--- src/rtl/bitstream_serializer.sv ---
// rtl/bitstream_serializer.sv - FIFO-buffered MSB-first word serializer (optional SER_PARITY_EN)
// Define SER_PARITY_EN to append an even-parity bit after bit 0 of every word.
module bitstream_serializer #(
  parameter int   WIDTH    = 8,
  parameter int   DEPTH    = 4,
  parameter logic IDLE_BIT = 1'b0
) (
  input  logic                       clk,
  input  logic                       resetn,
  input  logic [WIDTH-1:0]           in_data,
  input  logic                       in_valid,
  output logic                       in_ready,
  output logic                       dout,
  output logic                       dout_valid,
  output logic                       busy,
  output logic                       underrun,
  output logic [$clog2(DEPTH):0]     fifo_level
);

  localparam int PW = $clog2(DEPTH);
  localparam int LW = PW + 1;
  localparam int CW = $clog2(WIDTH + 2);
`ifdef SER_PARITY_EN
  localparam int FRAME = WIDTH + 1;
`else
  localparam int FRAME = WIDTH;
`endif

  typedef enum logic {S_IDLE, S_SHIFT} state_t;

  logic [WIDTH-1:0] mem_q [DEPTH];
  logic [WIDTH-1:0] mem_d [DEPTH];
  logic [PW-1:0]    wr_ptr_q, wr_ptr_d;
  logic [PW-1:0]    rd_ptr_q, rd_ptr_d;
  logic [LW-1:0]    level_q, level_d;
  state_t           state_q, state_d;
  logic [WIDTH-1:0] sr_q, sr_d;
  logic [CW-1:0]    cnt_q, cnt_d;
  logic             dout_q, dout_d;
  logic             dout_valid_q, dout_valid_d;
  logic             underrun_q, underrun_d;
`ifdef SER_PARITY_EN
  logic             par_q, par_d;
`endif

  logic             push, pop, last_bit;
  logic [WIDTH-1:0] head;

  assign in_ready   = resetn && (level_q < LW'(DEPTH));
  assign dout       = dout_q;
  assign dout_valid = dout_valid_q;
  assign underrun   = underrun_q;
  assign fifo_level = level_q;
  assign busy       = (state_q == S_SHIFT) || (level_q != '0);

  always_comb begin
    push     = in_valid && in_ready;
    last_bit = (state_q == S_SHIFT) && (cnt_q == CW'(FRAME - 1));
    // Reload happens on the last bit so consecutive words leave no gap.
    pop      = (level_q != '0) && ((state_q == S_IDLE) || last_bit);
    head     = mem_q[rd_ptr_q];

    mem_d        = mem_q;
    wr_ptr_d     = wr_ptr_q;
    rd_ptr_d     = rd_ptr_q;
    level_d      = level_q;
    state_d      = state_q;
    sr_d         = sr_q;
    cnt_d        = cnt_q;
    dout_d       = dout_q;
    dout_valid_d = dout_valid_q;
    underrun_d   = 1'b0;
`ifdef SER_PARITY_EN
    par_d        = par_q;
`endif

    if (push) begin
      mem_d[wr_ptr_q] = in_data;
      wr_ptr_d        = wr_ptr_q + PW'(1);
    end
    if (pop) begin
      rd_ptr_d = rd_ptr_q + PW'(1);
    end
    case ({push, pop})
      2'b10:   level_d = level_q + LW'(1);
      2'b01:   level_d = level_q - LW'(1);
      default: level_d = level_q;
    endcase

    if (pop) begin
      state_d      = S_SHIFT;
      cnt_d        = '0;
      dout_d       = head[WIDTH-1];
      sr_d         = {head[WIDTH-2:0], 1'b0};
      dout_valid_d = 1'b1;
`ifdef SER_PARITY_EN
      par_d        = ^head;
`endif
    end else if (last_bit) begin
      state_d      = S_IDLE;
      cnt_d        = '0;
      dout_d       = IDLE_BIT;
      dout_valid_d = 1'b0;
      underrun_d   = 1'b1;
    end else if (state_q == S_SHIFT) begin
      cnt_d  = cnt_q + CW'(1);
      dout_d = sr_q[WIDTH-1];
      sr_d   = {sr_q[WIDTH-2:0], 1'b0};
`ifdef SER_PARITY_EN
      if (cnt_q == CW'(WIDTH - 1)) begin
        dout_d = par_q;
      end
`endif
    end
  end

  // Storage is not reset; the pointers and level alone define its contents.
  always_ff @(posedge clk) begin
    mem_q <= mem_d;
  end

  always_ff @(posedge clk) begin
    if (!resetn) begin
      wr_ptr_q     <= '0;
      rd_ptr_q     <= '0;
      level_q      <= '0;
      state_q      <= S_IDLE;
      sr_q         <= '0;
      cnt_q        <= '0;
      dout_q       <= IDLE_BIT;
      dout_valid_q <= 1'b0;
      underrun_q   <= 1'b0;
`ifdef SER_PARITY_EN
      par_q        <= 1'b0;
`endif
    end else begin
      wr_ptr_q     <= wr_ptr_d;
      rd_ptr_q     <= rd_ptr_d;
      level_q      <= level_d;
      state_q      <= state_d;
      sr_q         <= sr_d;
      cnt_q        <= cnt_d;
      dout_q       <= dout_d;
      dout_valid_q <= dout_valid_d;
      underrun_q   <= underrun_d;
`ifdef SER_PARITY_EN
      par_q        <= par_d;
`endif
    end
  end

endmodule
--- config.mk ---
export PLATFORM = asap7
export DESIGN_NAME = bitstream_serializer
export DESIGN_NICKNAME = d
export VERILOG_FILES = /design/src/rtl/bitstream_serializer.sv
export SDC_FILE = /design/constraint.sdc
export NUM_CORES = 1
export LEC_CHECK = 0
export ABC_AREA = 1
export BUFFER_PORTS_ARGS = -buffer_cell BUFx2_ASAP7_75t_R
export CAP_MARGIN = 25
export CORE_ASPECT_RATIO = 1.2
export CORE_MARGIN = 1.5
export CORE_UTILIZATION = 45
export CORNER = TC
export DETAILED_ROUTE_END_ITERATION = 16
export SYNTH_ARGS = -nofsm -noshare
export SYNTH_HDL_FRONTEND = slang
export SYNTH_SLANG_ARGS = --single-unit
--- constraint.sdc ---
# times in ps, capacitances in fF
create_clock -name clk -period 260 [get_ports clk]
set_clock_uncertainty 5 [all_clocks]
set_input_delay 0 -clock clk [delete_from_list [all_inputs] [get_ports clk]]
set_output_delay 0 -clock clk [all_outputs]
set_load 0.5 [all_outputs]
Word level (Yosys, flattened, before mapping)
Cells that the tools add are included.

word-level totals
  bits in writable memories = 0
  logic and storage cells = 60
  memories kept = 0
  input port bits = 11
  bits in latches = 0
  output and inout bits = 8
  memory bits (read-only) = 0
  register bits after elaboration = 53

operators by class
  bitwise logic cells = 4
  magnitude comparators = 4
  add/subtract/negate cells = 5
  div/mod/pow operators = 0
  equal/unequal tests = 4
  shift operators = 0
  multiplexer cells = 16
  multiply operators = 0
  reductions and logical operators = 15

operators by type and width
  cell                                                        number
  two-way mux 8 bit                                           6
  bitwise mux 32 bit                                          1
  binary-select mux 8 bit (select 2 bit)                      1
  demux 8 bit (select 2 bit)                                  1
  greater-or-equal comparator 3 bit, second input constant    2
  two-way mux 1 bit                                           6
  NOT 2 -> 3 bit                                              2
  one-hot mux 3 bit (2 select lines)                          1
  nonzero test 2 bit                                          3
  nonzero test 3 bit                                          2
  logical AND 1 bit                                           5
  adder 2 x 1 -> 2 bit, second input constant                 2
  adder 4 x 1 -> 4 bit, second input constant                 1
  == test 4 x 3 -> 1 bit, second input constant               1
  adder 3 x 1 -> 3 bit, second input constant                 1
  less-than comparator 3 x 1 -> 1 bit, second input constant  1
  less-than comparator 3 bit, second input constant           1
  OR reduction 3 bit                                          1
  subtractor 3 x 1 -> 3 bit, second input constant            1
  == test 2 x 1 -> 1 bit, second input constant               1
  == test 2 bit, second input constant                        1
  logical OR 1 bit                                            2
  inequality test 2 bit, second input constant                1
  NOT 1 bit                                                   2
  other kinds (2)                                             2

Longest topological paths before layout
  word-level depth = 6
  mapped depth = 7
  gate-level depth less buffers = 7

Least setup slack after synthesis
OpenSTA, ideal clock, no wires.

  kind = register to register
  start = register cnt_q[0]
  end = register rd_ptr_q[1]
  arrival = 213.8 ps
  clock period less this slack = 239.1 ps
  cell stages (with the launch flop) = 8
  buffers on the path = 0
  library setup time = 20.3 ps
  setup slack = 20.9 ps
  required time = 234.7 ps
  cell sequence = DFFHQNx1 NOR2x2 INVx1 OAI21x1 NAND2x1 NOR2x1 AO21x1 NOR2x1

on the way
  word-level cells in the longest chain between the ends = 4

RTL lines
  element                 RTL line  source
  start, declared         38        logic [CW-1:0] cnt_q, cnt_d;
  start signal, assigned  142       cnt_q <= cnt_d;
  == test 4 x 3 -> 1 bit  58        last_bit = (state_q == S_SHIFT) && (cnt_q == CW'(FRAME - 1));
  logical AND 1 bit       58
  logical OR 1 bit        60        pop = (level_q != '0) && ((state_q == S_IDLE) || last_bit);
  logical AND 1 bit       60
  end signal, assigned    138       rd_ptr_q <= rd_ptr_d;
  end, declared           34        logic [PW-1:0] rd_ptr_q, rd_ptr_d;

Every way passes these cells.
A chain may end at the register's enable or synchronous reset.

Worst setup path after layout
  start = register level_q[2], in the netlist fifo_level[2]
  end = register mem_q[13] in the netlist's numbering

on the way
  word-level cells in the longest chain between the ends = 3

RTL lines
  element                     RTL line  source
  start, declared             35        logic [LW-1:0] level_q, level_d;
  start signal, assigned      139       level_q <= level_d;
  less-than comparator 3 bit  49        assign in_ready = resetn && (level_q < LW'(DEPTH));
  logical AND 1 bit           49
  logical AND 1 bit           57        push = in_valid && in_ready;
  end signal, assigned        119       mem_q <= mem_d;
  end, declared               31        logic [WIDTH-1:0] mem_q [DEPTH];

Every way passes these cells.

==> impl_metrics.yaml <==
yosys:
  ys_types: 23
  ys_warn_count: 1
  synth_ff_type: "DFFHQNx1"
  syn_inst: 281
  syn_nets: 292
  yosys_register_bits: 53
  seq_area_frac_synth: 0.417
  synthesis.area_um2: 37.1
  syn_avg_cell_area_um2: 0.132
  synthArstFlopShare: 0
global_routing:
  grt_pass1_wl_um: 1060
  grt_overflow: 0
  grt_usage: 0.0558
  grt_max_degree: 19
  grt_pass1_vias: 2427
die:
  fp.dieW_um: 11.3
  ios: 19
  rows: 36
  die-area_um2: 146
  coreArea_um2: 80.3
  initial_core_util: 0.462
  die_y_um: 12.9
setup_path:
  required_ps: 313
  rrSetupSlack_ps: 12
  reg2regPathDepth: 6
  cp_data_arrival_time_ps: 301
  worst-path-max-fanout: 16
  endpoint_kind: "flip-flop"
  cp-start-kind: "flip-flop"
  worstSetupPathType: "reg -> reg"
place:
  place_ws_ps: 6.29
  gp_congestion: 0.509
  io_buffers: 18
  dpl.hpwl_um: 437
  postPlaceCellArea_um2: 39.6
  placed_cells: 368
timing:
  tightestPinTransition_ps: 125
  finalSetupViolCount: 0
  finalSetupTns_ps: 0
  fmax_mhz: 4040
  rsz0062_at_grt: "false"
  maxSlewViolCount: 0
  whs_ps: 5.70
  fin_crit_sh: 0.953
  finalCriticalPeriod_ps: 248
  hold_viol: 0
  fin_ws_ps: 12.3
  slew_headroom: 0.611
finish:
  final_area_um2: 43.2
  syn_to_final_growth_pct: 16.6
  fin_util: 0.538
  stdcell_count: 416
  antenna_cells: 0
  post_route_cells_drive_above_1_share: 0.378
  most-common-layout-cells: "BUFx2, DFFHQNx1, AO21x1"
  layout_commonest_cell: "BUFx2"
  num-nets-final: 355
drt:
  drc: 0
  vias: 2392
  viasPerCell: 5.75
  drt_pass1_iterations: 2
  wl_per_cell_um: 1.50
  ant_nets: 0
  drt_iter0_drc: 27
  wl_um: 624
pwr:
  powerDensity_nw_per_um2: 22300
  p_total_mw: 0.966
  ir_worst_vdd_uv: 5210
  p_leak_nw: 35.9
flow_run:
  maxCapViolations: 0
clock_network:
  h-tree-depth: 2
  cts_buffers: 5
  ctsLongestPathBuffers: 2
  clkLatencyLatePin_ps: 57
  cts_num_sinks: 53
  path_clk_slew_ps: 45
  tritoncts: "built"
  root_buffer: "BUFx2"
run_status:
  status: "completed"
hold_path:
  min_path_type: "in -> reg"
  hold_depth: 5
[logic make-up after synthesis]
group,Yosys count,synth area share
buffers and inverters,35,0.0778
AOI/OAI and AO/OA,105,0.278
DFF,53,0.417
and+or+nand+nor,88,0.228
[state kept, by name, summed over array words and instances (netlist names), 2 cells and up]
signal	count
cnt_q	4
fifo_level	3
mem_q	32
rd_ptr_q	2
sr_q	7
wr_ptr_q	2
[worst paths after layout]
check           startpoint   endpoint
max          fifo_level[2]  mem_q[13]
min             in_data[7]  mem_q[23]
min reg2reg        sr_q[6]    sr_q[7]
max reg2reg  fifo_level[2]  mem_q[13]
[report_power, final]
part | total [mW] | leakage (nW) | internal, mW | switching, mW
registers | 0.391 | 11.9 | 0.346 | 0.0448
logic | 0.474 | 23.5 | 0.236 | 0.238
clock network | 0.102 | 0.546 | 0.0306 | 0.0712
[per-layer routing]
metal,routed length (µm),vias to the layer above,global-route usage,share of wire
M7,0,-,0,0
M6,0,0,0,0
M5,13,0,0.0142,0.021
M4,23,15,0.0153,0.037
M3,314,62,0.119,0.50
M2,273,1263,0.121,0.44
M1,-,1052,-,-
[what timing repair did]
item | in CTS | in global routing
endpoints found under the hold margin | 39 | 0
setup buffers | 0 | 5
hold buffers | 36 | 0
setup endpoints to repair | 0 | 10
resized for setup | 0 | 1
[synth_stat cells, types with 5 or more instances]
cell type	instances	share of area
AND3x1	10	0.024
OA21x2	27	0.074
NOR2x2	6	0.024
BUFx2	5	0.0098
AOI21x1	17	0.053
BUFx6f	5	0.020
DFFHQNx1	53	0.42
NOR2x1	47	0.11
NAND2x1	13	0.031
INVx1	19	0.022
AO21x2	8	0.022
AO21x1	49	0.12
[layout make-up]
type / instances / area (µm²)
flip-flops and latches: 53 / 15.5
multi-input cells: 193 / 18.8
clock buffers: 7 / 0.554
well taps: 72 / 2.10
repair buffers: 69 / 5.37
fillers: 469 / 37.1
inverters: 22 / 1.01
[critical path, cell delays in order (launching register included)]
cell,delay [ps]
DFFHQNx1,77
AND3x2,46
AND3x1,32
BUFx6f,25
NOR2x1,14
AO21x1,23
BUFx2,19
Note: power is estimated with default switching activity, not from simulation.
